`config.mk`:
```
export PLATFORM = ihp-sg13g2
export DESIGN_NAME = fetch_ctrl
export DESIGN_NICKNAME = d
export VERILOG_FILES = /design/src/rtl/fetch_pkg.sv /design/src/rtl/fetch_npc_sel.sv /design/src/rtl/fetch_ctrl.sv
export SDC_FILE = /design/constraint.sdc
export NUM_CORES = 1
export LEC_CHECK = 0
export ABC_AREA = 1
export BUFFER_PORTS_ARGS = -buffer_cell sg13g2_buf_2
export CAP_MARGIN = 10
export CORE_MARGIN = 20
export CORE_UTILIZATION = 50
export DETAILED_ROUTE_END_ITERATION = 12
export PLACE_DENSITY = 0.77
export SLEW_MARGIN = 20
export SYNTH_ARGS = -nofsm -noshare
export SYNTH_HDL_FRONTEND = slang
export SYNTH_SLANG_ARGS = --single-unit
```
`constraint.sdc`:
```
create_clock -name clk -period 2.5 [get_ports clk]
set_input_delay 0.125 -clock clk [delete_from_list [all_inputs] [get_ports clk]]
set_output_delay 0.125 -clock clk [all_outputs]
set_load 0.01 [all_outputs]
```
`src/rtl/fetch_pkg.sv`:
```
// Shared types and constants for the instruction fetch controller.
package fetch_pkg;

   localparam int unsigned XLEN   = 32;
   localparam int unsigned EXC_W  = 5;
   localparam int unsigned PAGE_W = 20;

   typedef enum logic [1:0] {
      ST_ISSUE = 2'd0,
      ST_WAIT  = 2'd1,
      ST_DROP  = 2'd2,
      ST_FULL  = 2'd3
   } fetch_state_e;

   localparam logic [EXC_W-1:0] EXC_NONE = 5'd0;
   localparam logic [EXC_W-1:0] EXC_ADEL = 5'd4;

   localparam logic [XLEN-1:0]   RESET_PC_DEF   = 32'h0000_3000;
   localparam logic [XLEN-1:0]   HANDLER_PC_DEF = 32'h0000_4180;
   localparam logic [PAGE_W-1:0] TEXT_LO_DEF    = 20'h00003;
   localparam logic [PAGE_W-1:0] TEXT_HI_DEF    = 20'h00004;

   // Contents of the one-entry output buffer handed to ID.
   typedef struct packed {
      logic [XLEN-1:0]  pc;
      logic [XLEN-1:0]  inst;
      logic [EXC_W-1:0] exc;
   } fetch_buf_t;

   function automatic logic [XLEN-1:0] pc_next_seq(input logic [XLEN-1:0] pc);
      return pc + XLEN'(4);
   endfunction

endpackage

```
`src/rtl/fetch_npc_sel.sv`:
```
// Redirect detection, redirect target priority mux and fetch-address legality check.
module fetch_npc_sel
   import fetch_pkg::*;
#(
   parameter logic [XLEN-1:0]   HANDLER_PC = HANDLER_PC_DEF,
   parameter logic [PAGE_W-1:0] TEXT_LO    = TEXT_LO_DEF,
   parameter logic [PAGE_W-1:0] TEXT_HI    = TEXT_HI_DEF
) (
   input  logic [XLEN-1:0] pc_i,
   input  logic            eret_i,
   input  logic            flush_i,
   input  logic            br_taken_i,
   input  logic [XLEN-1:0] epc_i,
   input  logic [XLEN-1:0] br_target_i,
   output logic            redirect_o,
   output logic [XLEN-1:0] target_o,
   output logic            legal_o
);

   logic [PAGE_W-1:0] page;

   assign page = pc_i[XLEN-1:XLEN-PAGE_W];

   // ERET beats exception entry, which beats a branch.
   always_comb begin
      redirect_o = eret_i | flush_i | br_taken_i;
      target_o   = br_target_i;
      if (flush_i) target_o = HANDLER_PC;
      if (eret_i)  target_o = epc_i;
   end

   always_comb begin
      legal_o = (pc_i[1:0] == 2'b00) && (page >= TEXT_LO) && (page <= TEXT_HI);
   end

endmodule

```
`src/rtl/fetch_ctrl.sv`:
```
// IF-stage fetch sequencer: PC register, one-outstanding memory request and output buffer.
module fetch_ctrl
   import fetch_pkg::*;
#(
   parameter logic [XLEN-1:0]   RESET_PC   = RESET_PC_DEF,
   parameter logic [XLEN-1:0]   HANDLER_PC = HANDLER_PC_DEF,
   parameter logic [PAGE_W-1:0] TEXT_LO    = TEXT_LO_DEF,
   parameter logic [PAGE_W-1:0] TEXT_HI    = TEXT_HI_DEF
) (
   input  logic             clk,
   input  logic             reset,
   input  logic             stall,
   input  logic             flush,
   input  logic             eret,
   input  logic [XLEN-1:0]  epc,
   input  logic             br_taken,
   input  logic [XLEN-1:0]  br_target,
   output logic             mem_req,
   output logic [XLEN-1:0]  mem_addr,
   input  logic             mem_gnt,
   input  logic             mem_rvalid,
   input  logic [XLEN-1:0]  mem_rdata,
   output logic             inst_valid,
   output logic [XLEN-1:0]  inst_pc,
   output logic [XLEN-1:0]  inst,
   output logic [EXC_W-1:0] exc_code,
   output logic             busy
);

   fetch_state_e    state_q;
   logic [XLEN-1:0] pc_q;
   fetch_buf_t      buf_q;
   logic            inst_valid_q;
   logic            busy_q;

   logic            redirect;
   logic [XLEN-1:0] target;
   logic            legal;

   fetch_npc_sel #(
      .HANDLER_PC (HANDLER_PC),
      .TEXT_LO    (TEXT_LO),
      .TEXT_HI    (TEXT_HI)
   ) u_npc_sel (
      .pc_i        (pc_q),
      .eret_i      (eret),
      .flush_i     (flush),
      .br_taken_i  (br_taken),
      .epc_i       (epc),
      .br_target_i (br_target),
      .redirect_o  (redirect),
      .target_o    (target),
      .legal_o     (legal)
   );

   // Request is held stable by the PC register until granted; suppressed on redirect.
   always_comb begin
      mem_req  = ~reset && (state_q == ST_ISSUE) && ~redirect && legal;
      mem_addr = pc_q;
   end

   assign inst_valid = inst_valid_q;
   assign inst_pc    = buf_q.pc;
   assign inst       = buf_q.inst;
   assign exc_code   = buf_q.exc;
   assign busy       = busy_q;

   always_ff @(posedge clk) begin
      if (reset) begin
         state_q      <= ST_ISSUE;
         pc_q         <= RESET_PC;
         buf_q        <= '0;
         inst_valid_q <= 1'b0;
         busy_q       <= 1'b0;
      end else begin
         case (state_q)
            ST_ISSUE: begin
               if (redirect) begin
                  pc_q <= target;
               end else if (!legal) begin
                  // Bad fetch address is reported through the buffer, no memory access.
                  buf_q        <= '{pc: pc_q, inst: '0, exc: EXC_ADEL};
                  inst_valid_q <= 1'b1;
                  pc_q         <= pc_next_seq(pc_q);
                  state_q      <= ST_FULL;
               end else if (mem_gnt) begin
                  state_q <= ST_WAIT;
                  busy_q  <= 1'b1;
               end
            end
            ST_WAIT: begin
               if (redirect) begin
                  pc_q <= target;
                  if (mem_rvalid) begin
                     state_q <= ST_ISSUE;
                     busy_q  <= 1'b0;
                  end else begin
                     state_q <= ST_DROP;
                  end
               end else if (mem_rvalid) begin
                  buf_q        <= '{pc: pc_q, inst: mem_rdata, exc: EXC_NONE};
                  inst_valid_q <= 1'b1;
                  pc_q         <= pc_next_seq(pc_q);
                  state_q      <= ST_FULL;
                  busy_q       <= 1'b0;
               end
            end
            ST_DROP: begin
               if (redirect) pc_q <= target;
               if (mem_rvalid) begin
                  state_q <= ST_ISSUE;
                  busy_q  <= 1'b0;
               end
            end
            ST_FULL: begin
               if (redirect) begin
                  pc_q         <= target;
                  inst_valid_q <= 1'b0;
                  state_q      <= ST_ISSUE;
               end else if (!stall) begin
                  inst_valid_q <= 1'b0;
                  state_q      <= ST_ISSUE;
               end
            end
            default: begin
               state_q <= ST_ISSUE;
               busy_q  <= 1'b0;
            end
         endcase
      end
   end

endmodule
```
==> results of run 1 <==
[timing repair]
action,in CTS,in global routing
setup buffers,0,3
hold endpoints to repair,33,0
hold buffers,33,0
gates resized for setup,0,1
setup endpoints to repair,0,8
[layer usage]
metal / track usage [%] / vias up / share of wire, %
Metal1: - / 2966 / -
Metal2: 27.9 / 2666 / 52
Metal3: 17.2 / 208 / 44
Metal4: 0.571 / 2 / 4.3
Metal5: 0 / - / 0
[through the flow]
stage / total power, mW / instances / utilization, % / TNS [ns] / setup slack [ns]
floorplan: 3.40 / 751 / - / 0 / 0.578
global placement: 3.90 / 969 / 67.3 / 0 / 0.279
detailed placement: 3.94 / 969 / 67.3 / 0 / 0.221
CTS: 4.89 / 1030 / 72.7 / 0 / 0.191
global route: 5.12 / 1033 / 73.0 / -0.0650 / -0.0381
finish: 4.89 / 1033 / 73.0 / 0 / 0.183
[sequential cells by signal (all words and copies together), names as in the netlist]
name	cells
mem_addr	32
exc_code	1
inst	32
busy	1
state_q	2
inst_valid	1
inst_pc	32
[area by class of cell]
class | instances | area, sq um
flip-flops and latches | 101 | 4950
fillers | 886 | 4940
multi-input cells | 436 | 3970
repair buffers | 307 | 2920
tie cells | 105 | 762
clock buffers | 17 | 392
inverters | 56 | 305
clock inverters | 11 | 59.9
[power breakdown]
group	switching, mW	internal [mW]
sequential	0.141	2.59
clock	0.420	0.497
combinational	0.771	0.474
total	1.33	3.56
[cell usage after synthesis (2+ instances only)]
master and n:
nor4_1 5, xnor2_1 6, buf_2 8, nor3_1 6, nand3_1 47, a21oi_1 114, a221oi_1 6, dfrbpq_1 101
nand2_1 72, a22oi_1 34, inv_1 56, nand4_1 5, nand2b_1 4, nor2_1 48, nand3b_1 2, nand2_2 4
buf_1 45, a21o_1 3, nor2_2 2, o21ai_1 70, nor3_2 4
[cell families after synthesis]
| logic type | count (synthesis) | share of synthesized area (%) |
|---|---|---|
| other | 2 | 0.151 |
| xor gates and xnor gates | 6 | 0.905 |
| muxes | 1 | 0.189 |
| DFF | 101 | 51.4 |
| and+or+nand+nor | 201 | 17.4 |
| buffers and inverters | 109 | 7.32 |
| AOI/OAI and AO/OA | 228 | 22.6 |
[worst min-delay path by stage]
stage	from	endpoint	slack, ns	cells past startpoint
2_1_floorplan	mem_rdata[0]	inst[0]	0.24	2
6_report	br_target[1]	mem_addr[1]	0.06	3
4_1_cts	br_target[1]	mem_addr[1]	0.04	3
3_5_place_dp	exc_code[2]	exc_code[2]	0.29	2
5_1_grt	br_target[1]	mem_addr[1]	0.05	3
3_3_place_gp	inst[31]	inst[31]	0.29	2
[worst reg2reg max path, stage by stage (launching register included)]
cell      delay [ns]
dfrbpq_1        0.24
inv_1           0.08
nor3_2          0.19
nand4_1         0.23
nor3_2          0.17
nand4_1         0.19
buf_2           0.13
nor3_2          0.13
nand3_1         0.25
nor2_2          0.10
nand3_1         0.19
nor2_2          0.10
nor2_1          0.05
o21ai_1         0.08
a21oi_1         0.07
==> results by group, run 1 <==
Worst setup path
  • Flop-to-flop setup slack: roughly 0.18 ns
  • R2R depth: 14
  • Worst r2r src: mem_addr[4]
  • Critical path origin: mem_addr[4]
  • CP max stage delay: 0.25 ns
  • Worst-path cell chain: inv_1, nor3_2, nand4_1, nor3_2, nand4_1, buf_2, nor3_2, nand3_1, nor2_2, nand3_1, nor2_2, nor2_1, o21ai_1, a21oi_1
  • Startpoint Class: register
  • Critical Path Stages: 14
  • Worst Path Buf+Inv: 2
  • Critical path capture point: mem_addr[28]
  • Most Frequent Cell on Critical Path: nor3_2
  • Setup Crit Path Kind: register to register
  • Crit path max fanout: 6
  • Critical Path Slowest Stage Cell: nand3_1
  • Top delay family on crit path: simple AND/OR/NAND/NOR gates
  • Worst EP arrival: around 2.5 ns
  • Crit path required time: 2.72 ns
  • Reg2reg end: mem_addr[28]
  • CP Capture Type: register

GRT
  • Number of global-route vias before repair: 5794
  • Remaining global-route overflow: 0
  • First-pass GRT wire length: 39.9 mm
  • Total Routing Usage GR: 11.1%
  • Largest net degree at the start of global routing: 17
  • Initial antenna violation count: 0

Routing
  • DRT Wirelength: 26.9 mm
  • Starting DRT DRC Count: 343
  • Drc violations: 0
  • Vias post-DR: 5842
  • Metal4 WL post-DR: 1.14 mm
  • Via density: 5.66
  • Routed Antenna Nets: 0
  • Wire per inst: around 26 um
  • Metal3 routed WL: 11.9 mm
  • Metal2 WL: between 10 and 15 mm
  • Router iterations before antenna repair: 5

Min path
  • Min-Delay Path Class: input pin to register

Synthesis
  • Share of the synthesized area in the top cell type: 51.4%
  • Top cells by area, synth: dfrbpq_1 51%, a21oi_1 11%, o21ai_1 6.6%, nand2_1 5.4%, nand3_1 4.4%
  • Warnings from Yosys: 1
  • Ys flop type: dfrbpq_1
  • Post-synthesis register bit count: 101
  • Synth area leader: dfrbpq_1
  • Syn_area_per_cell: roughly 15 sq um
  • Sequential element share of the synthesized area: between 50% and 60%
  • Post-synthesis instance total: approximately 650
  • Post-Syn Area: 9620 sq um
  • Yosys cell types: 27

Floorplanning
  • Die W: 179 um
  • I/O pin cnt: 208
  • Initial core utilization: 52.6%
  • Std-Cell Rows: 35
  • Core Region: 18300 sq um
  • # Taps: 0
  • Chip height: 179 um
  • Die area: ~32000 sq um

CTS
  • Clk sinks: 101
  • Clk slew on worst S/H paths: 0.04 ns
  • Worst skew pair latency: between 0.3 and 0.4 ns
  • Clock tree buffer depth: 2
  • Root Buffer Master: buf_4
  • CTS tree: built
  • Total CTS buffers: 17
  • Clock H-tree levels: 4

STA
  • Fin crit period: about 2.3 ns
  • Max-slew headroom: between 80% and 90%
  • Final hold vios: 0
  • Final setup viols: 0
  • Worst slew pin tran: 0.252 ns
  • WHS: slightly below 0.06 ns
  • Max-slew violation count: 0
  • Crit share post-route: between 90% and 100%
  • Max-fanout violation count: 1
  • Setup Skew: 0.00809 ns
  • Max Clock Freq: 432 MHz

Placement
  • Placed instance area: 12300 sq um
  • Port bufs: a little over 200
  • RD Place Congestion: 0.607
  • HPWL after DPL: 20.9 mm

Layout
  • Net count, final: 1128
  • Commonest non-fill, non-tap cell in the layout: buf_2
  • Finished Cell Area: 13400 sq um
  • Diode count: 0
  • Layout area overhead: 38.8%
  • Share of post-route cells with drive strength above 1: 22.9%
  • Most frequent cells in the layout: 207 x buf_2, 114 x a21oi_1, 101 x dfrbpq_1, 101 x tiehi, 72 x nand2_1

Outcome
  • Failing checks: max-fanout violations
  • Outcome: finished, violations left

Pwr
  • Worst VDD drop: 7.08 mV
  • Power Dens Cells: 366 nW/um^2
  • Leakage power: 387 nW

Flow run
  • Number of max-cap violations: 0
No activity file was read; power rests on OpenSTA's default activity.
==> run 2: changes to the inputs <==
--- a/config.mk
+++ b/config.mk
@@ -9,9 +9,9 @@
 export BUFFER_PORTS_ARGS = -buffer_cell sg13g2_buf_2
 export CAP_MARGIN = 10
 export CORE_MARGIN = 20
-export CORE_UTILIZATION = 50
+export CORE_UTILIZATION = 37
 export DETAILED_ROUTE_END_ITERATION = 12
-export PLACE_DENSITY = 0.77
+export PLACE_DENSITY = 0.59
 export SLEW_MARGIN = 20
 export SYNTH_ARGS = -nofsm -noshare
 export SYNTH_HDL_FRONTEND = slang
==> run 2 against run 1 <==
  * The run still ends with max-fanout violations unresolved
  * Sequential power hardly changed
  * Clock power is 59% higher
  * First-iteration DRC count is 3.8% higher
  * Non-clock buffer count is 8 lower
  * Cell count is 0.77% lower
  * Global-route usage is 1.9 points lower
  * Maximum frequency is 1.1% lower
==> results by group, run 2 (synthesis gave the netlist of run 1 again) <==
Outcome
  • Outcome: finished, violations left
  • Failing checks: max-fanout violations

Layout
  • Share of post-route cells with drive strength above 1: a little under a quarter
  • Layout area overhead: 41.3%
  • Most frequent cells in the layout: 203 x buf_2, 114 x a21oi_1, 101 x dfrbpq_1, 101 x tiehi, 72 x nand2_1
  • Net count, final: around 1100
  • Register area: 4950 sq um
  • Diode count: 0
  • Finished Layout Cells: 1025
  • Commonest non-fill, non-tap cell in the layout: buf_2
  • Finished Cell Area: 13600 sq um
  • Multi-input logic area: 3970 sq um
  • Filler instances: 1447

Floorplanning
  • Std-Cell Rows: 41
  • I/O pin cnt: between 200 and 250
  • Initial core utilization: roughly two fifths
  • Core Region: 24900 sq um
  • Chip height: 201 um
  • # Taps: 0
  • Die area: about 41000 sq um
  • Die W: 201 um

Routing
  • Starting DRT DRC Count: 356
  • Routed Antenna Nets: 0
  • Vias post-DR: 5675
  • Drc violations: 0
  • DRT Wirelength: 27.6 mm
  • Wire per inst: 27.0 um
  • Via density: 5.54
  • Router iterations before antenna repair: 4

GRT
  • Largest net degree at the start of global routing: 17
  • Metal3 Use GR: 13.6%
  • Metal2 Use GR: 23.8%
  • First-pass GRT wire length: 41.6 mm
  • Remaining global-route overflow: 0
  • Initial antenna violation count: 0
  • Routing usage on Metal4: less than 1%
  • Number of global-route vias before repair: 5743
  • Grt peak-use layer: Metal2
  • Total Routing Usage GR: 9.16%

CTS
  • Clk slew on worst S/H paths: 0.03 ns
  • Total CTS buffers: 17
  • Clock H-tree levels: 4
  • Clock tree buffer depth: 2
  • Clk sinks: about 100
  • Worst skew pair latency: 0.30 ns
  • CTS tree: built
  • Root Buffer Master: buf_8

Worst setup path
  • Critical Path Slowest Stage Cell: nand4_1
  • Worst Path Buf+Inv: 3
  • Crit path required time: 2.67 ns
  • Most Frequent Cell on Critical Path: nor3_2
  • R2R depth: 13
  • Critical Path Stages: 13
  • Setup Crit Path Kind: register to register
  • Startpoint Class: register
  • Top delay family on crit path: simple AND/OR/NAND/NOR gates
  • Crit path max fanout: 8
  • Worst EP arrival: 2.51 ns
  • Worst-path cell chain: inv_1, nor3_2, nand4_1, nor3_2, nand4_1, nor3_2, nand4_1, nor3_2, buf_8, buf_1, xnor2_1, o21ai_1, a21oi_1
  • CP max stage delay: 0.27 ns
  • CP Capture Type: register

Placement
  • HPWL after DPL: 22.6 mm
  • Placed cells: 966
  • Port bufs: 203
  • RD Place Congestion: ~0.57
  • Placed instance area: ~12000 sq um

STA
  • Fin crit period: 2.34 ns
  • Final hold vios: 0
  • Max Clock Freq: about 430 MHz
  • Worst slew pin tran: 0.353 ns
  • Max-fanout violation count: 1
  • Max-slew headroom: roughly 86%
  • Final setup viols: 0
  • Setup Skew: approximately 0.0036 ns
  • Crit share post-route: 93.7%
  • Max-slew violation count: 0

Min path
  • Min-Delay Path Class: input pin to register
  • Worst hold stages: 3

Pwr
  • Leakage power: 778 nW
  • Worst VDD drop: 4.72 mV
  • Power Dens Cells: between 300 and 400 nW/um^2

Flow run
  • Number of max-cap violations: 0
[run 2: cell count changes in the layout (fill, tap and decap cells not counted), sizes merged]
| cell | delta |
|---|---|
| buf | -3 |
| dlygate4sd3 | -5 |
[run 2: final cells by class]
cell class | count | area share [%]
Clock buffer | 17 | 5.51
Sequential cell | 101 | 36.4
Inverter | 56 | 2.24
Timing Repair Buffer | 299 | 20.7
Clock inverter | 11 | 0.440
Multi-Input combinational cell | 436 | 29.2
Tie cell | 105 | 5.60
[run 2: layer usage]
metal	routed length [um]	share of wire, %
Metal5	0	0
Metal4	849	3.1
Metal3	11700	42
Metal2	15100	55
[run 2: what timing repair did]
action,4_1_cts,5_1_grt
hold endpoints to repair,25,0
gates resized for setup,0,1
hold buffers,28,0
endpoints found under the setup margin,0,10
setup buffers,0,3
[run 2: worst register-to-register path, stage by stage, from the launching register on]
cell	delay, ns
dfrbpq_1	0.23
inv_1	0.08
nor3_2	0.19
nand4_1	0.24
nor3_2	0.18
nand4_1	0.25
nor3_2	0.18
nand4_1	0.27
nor3_2	0.17
buf_8	0.12
buf_1	0.08
xnor2_1	0.09
o21ai_1	0.07
a21oi_1	0.07
[run 2: path summary, 6_finish.rpt]
path	startpoint	slack, ns	endpoint
setup reg to reg	mem_addr[4]	0.16	mem_addr[25]
setup / recovery	mem_addr[4]	0.16	mem_addr[25]
hold reg to reg	busy	0.30	busy
hold / removal	mem_rdata[28]	0.02	inst[28]
[run 2: per-stage QoR]
step / total power, mW / util [%] / hold WS [ns] / worst slack [ns] / setup TNS, ns
floorplan: 3.40 / - / 0.239 / 0.578 / 0
global placement: 3.93 / 49.3 / 0.290 / 0.309 / 0
detailed placement: 3.95 / 49.3 / 0.288 / 0.135 / 0
CTS: 5.46 / 54.4 / 0.000112 / 0.0980 / 0
global route: 5.69 / 54.6 / 0.00158 / -0.0312 / -0.0675
finish: 5.42 / 54.6 / 0.0162 / 0.157 / 0
[run 2: where the power goes]
group | switching, mW | internal, mW
sequential | 0.132 | 2.59
clock | 0.491 | 0.971
combinational | 0.765 | 0.464
==> run 3: changes to the inputs <==
--- a/config.mk
+++ b/config.mk
@@ -8,6 +8,7 @@
 export ABC_AREA = 1
 export BUFFER_PORTS_ARGS = -buffer_cell sg13g2_buf_2
 export CAP_MARGIN = 10
+export CORE_ASPECT_RATIO = 0.75
 export CORE_MARGIN = 20
 export CORE_UTILIZATION = 37
 export DETAILED_ROUTE_END_ITERATION = 12
==> run 3 against run 2 <==
  * The run still ends with max-fanout violations unresolved
  * Clock power about the same
  * Maximum frequency is 2.4% higher
  * Sequential share of layout area rose by 0.43 points
  * Routed wire length fell by 2.7%
  * Clock skew grew 0.0019 ns
  * Power about the same
  * Via count is 3.6% lower
  * Largest power group unchanged
==> results by group, run 3 (synthesis gave the netlist of run 1 again) <==
CTS
  • Clk slew on worst S/H paths: 0.03 ns
  • Total CTS buffers: 17
  • Clock H-tree levels: 4
  • Worst skew pair latency: 0.29 ns
  • CTS tree: built
  • Clock tree buffer depth: 2
  • Root Buffer Master: buf_8
  • Clk sinks: 101

Worst setup path
  • Crit path max fanout: 6
  • Critical Path Slowest Stage Cell: nand3_1
  • Top delay family on crit path: simple AND/OR/NAND/NOR gates
  • Worst EP arrival: 2.46 ns
  • Worst r2r src: mem_addr[2]
  • Worst-path cell chain: nand2_2, nor3_2, nand4_1, buf_4, nor3_2, nand4_1, nor3_2, nand3_1, nor2_2, nand3_1, o21ai_1, nand3_1, a21oi_1
  • CP max stage delay: 0.24 ns
  • CP Capture Type: register
  • Crit path required time: around 2.7 ns
  • Setup Crit Path Kind: register to register
  • Startpoint Class: register
  • Critical path origin: mem_addr[2]
  • Worst Path Buf+Inv: 1

Min path
  • Min-Delay Path Class: input pin to register
  • Hold path startpoint: mem_rdata[27]

Floorplanning
  • Die area: 40600 sq um
  • I/O pin cnt: approximately 210
  • Initial core utilization: 38.1%
  • # Taps: 0
  • Std-Cell Rows: 36
  • Chip height: 180 um
  • Die W: approximately 230 um
  • Core Region: 25300 sq um

Layout
  • Share of post-route cells with drive strength above 1: 23.1%
  • Commonest non-fill, non-tap cell in the layout: buf_2
  • Layout area overhead: 39.7%
  • Diode count: 0
  • Register area: 4950 sq um
  • Most frequent cells in the layout: 205 x buf_2, 114 x a21oi_1, 101 x dfrbpq_1, 101 x tiehi, 72 x nand2_1
  • Multi-input logic area: 3960 sq um
  • Filler instances: roughly 1500
  • Net count, final: 1113

Placement
  • Dpl ws: 0.148 ns
  • HPWL after DPL: around 22 mm
  • Port bufs: approximately 200
  • RD Place Congestion: between 0.5 and 0.6

Flow run
  • Number of max-cap violations: 0

STA
  • Max-fanout violation count: 1
  • Max-slew headroom: between 80% and 90%
  • Final hold vios: 0
  • Setup Skew: 0.00547 ns
  • Worst slew pin tran: 0.272 ns
  • Crit share post-route: 91.5%
  • Final TNS setup: 0 ns
  • Final setup viols: 0
  • Fin crit period: 2.29 ns
  • RSZ-0062 raised after global routing: no
  • Max-slew violation count: 0
  • Post-route setup slack: around 0.21 ns
  • Max Clock Freq: about 440 MHz

Routing
  • Via density: 5.37
  • Metal4 WL post-DR: about 480 um
  • Routed Antenna Nets: 0
  • Vias post-DR: 5471
  • Router iterations before antenna repair: 4
  • Drc violations: 0
  • Starting DRT DRC Count: 270
  • DRT Wirelength: 26.9 mm
  • Metal2 WL: roughly 14 mm
  • Metal3 routed WL: about 12 mm
  • Wire per inst: 26.4 um

GRT
  • Number of global-route vias before repair: 5626
  • Initial antenna violation count: 0
  • Largest net degree at the start of global routing: 17
  • First-pass GRT wire length: 39.7 mm
  • Total Routing Usage GR: 8.65%
  • Remaining global-route overflow: 0

Outcome
  • Failing checks: max-fanout violations
  • Outcome: finished, violations left

Pwr
  • Power Dens Cells: 403 nW/um^2
  • Worst VDD drop: 5.93 mV
  • Leakage power: 797 nW
[run 3: through the flow]
stage               hold slack [ns]  instances  total power [mW]  utilization, %  cell area, sq um
global placement              0.290        972              3.96            48.8             12300
detailed placement            0.297        972              3.95            48.8             12300
global route                0.00187       1018              5.69            53.2             13400
floorplan                     0.239        751              3.40               -             10400
CTS                         0.00145       1016              5.47            53.0             13400
finish                       0.0165       1018              5.42            53.2             13400
[run 3: layer usage]
layer	vias to the layer above	track usage, %	share of wire [%]
Metal1	2935	-	-
Metal2	2485	20.9	52
Metal3	51	14.4	46
Metal4	0	0.134	1.8
Metal5	-	0	0
[run 3: worst paths after layout]
check	slack [ns]	end	cells past startpoint
hold / removal	0.02	inst[27]	3
hold reg to reg	0.30	inst[1]	2
setup reg to reg	0.21	mem_addr[29]	13
setup / recovery	0.21	mem_addr[29]	13
[run 3: what timing repair did]
item,CTS,global route
hold buffers,16,0
setup buffers,0,2
endpoints found under the setup margin,0,6
endpoints found under the hold margin,16,0
resized for setup,0,0
[run 3: report_power, final]
group          switching, mW  internal [mW]
registers              0.130           2.59
logic                  0.760          0.458
clock network          0.506          0.971
total                   1.40           4.02
[run 3: worst register-to-register path: cells and delay by family (launching register included)]
family | cells | stage delay, ns
AO/OA/AOI/OAI | 2 | 0.21
buffers and inverters | 1 | 0.12
flip-flops | 1 | 0.23
AND/OR/NAND/NOR | 10 | 1.61
[run 3: final cells by class]
| type | instances | area share [%] |
|---|---|---|
| Inverter | 56 | 2.27 |
| Sequential cell | 101 | 36.8 |
| Timing Repair Buffer | 292 | 19.8 |
| Clock inverter | 11 | 0.446 |
| Clock buffer | 17 | 5.58 |
| Multi-Input combinational cell | 436 | 29.4 |
| Tie cell | 105 | 5.67 |
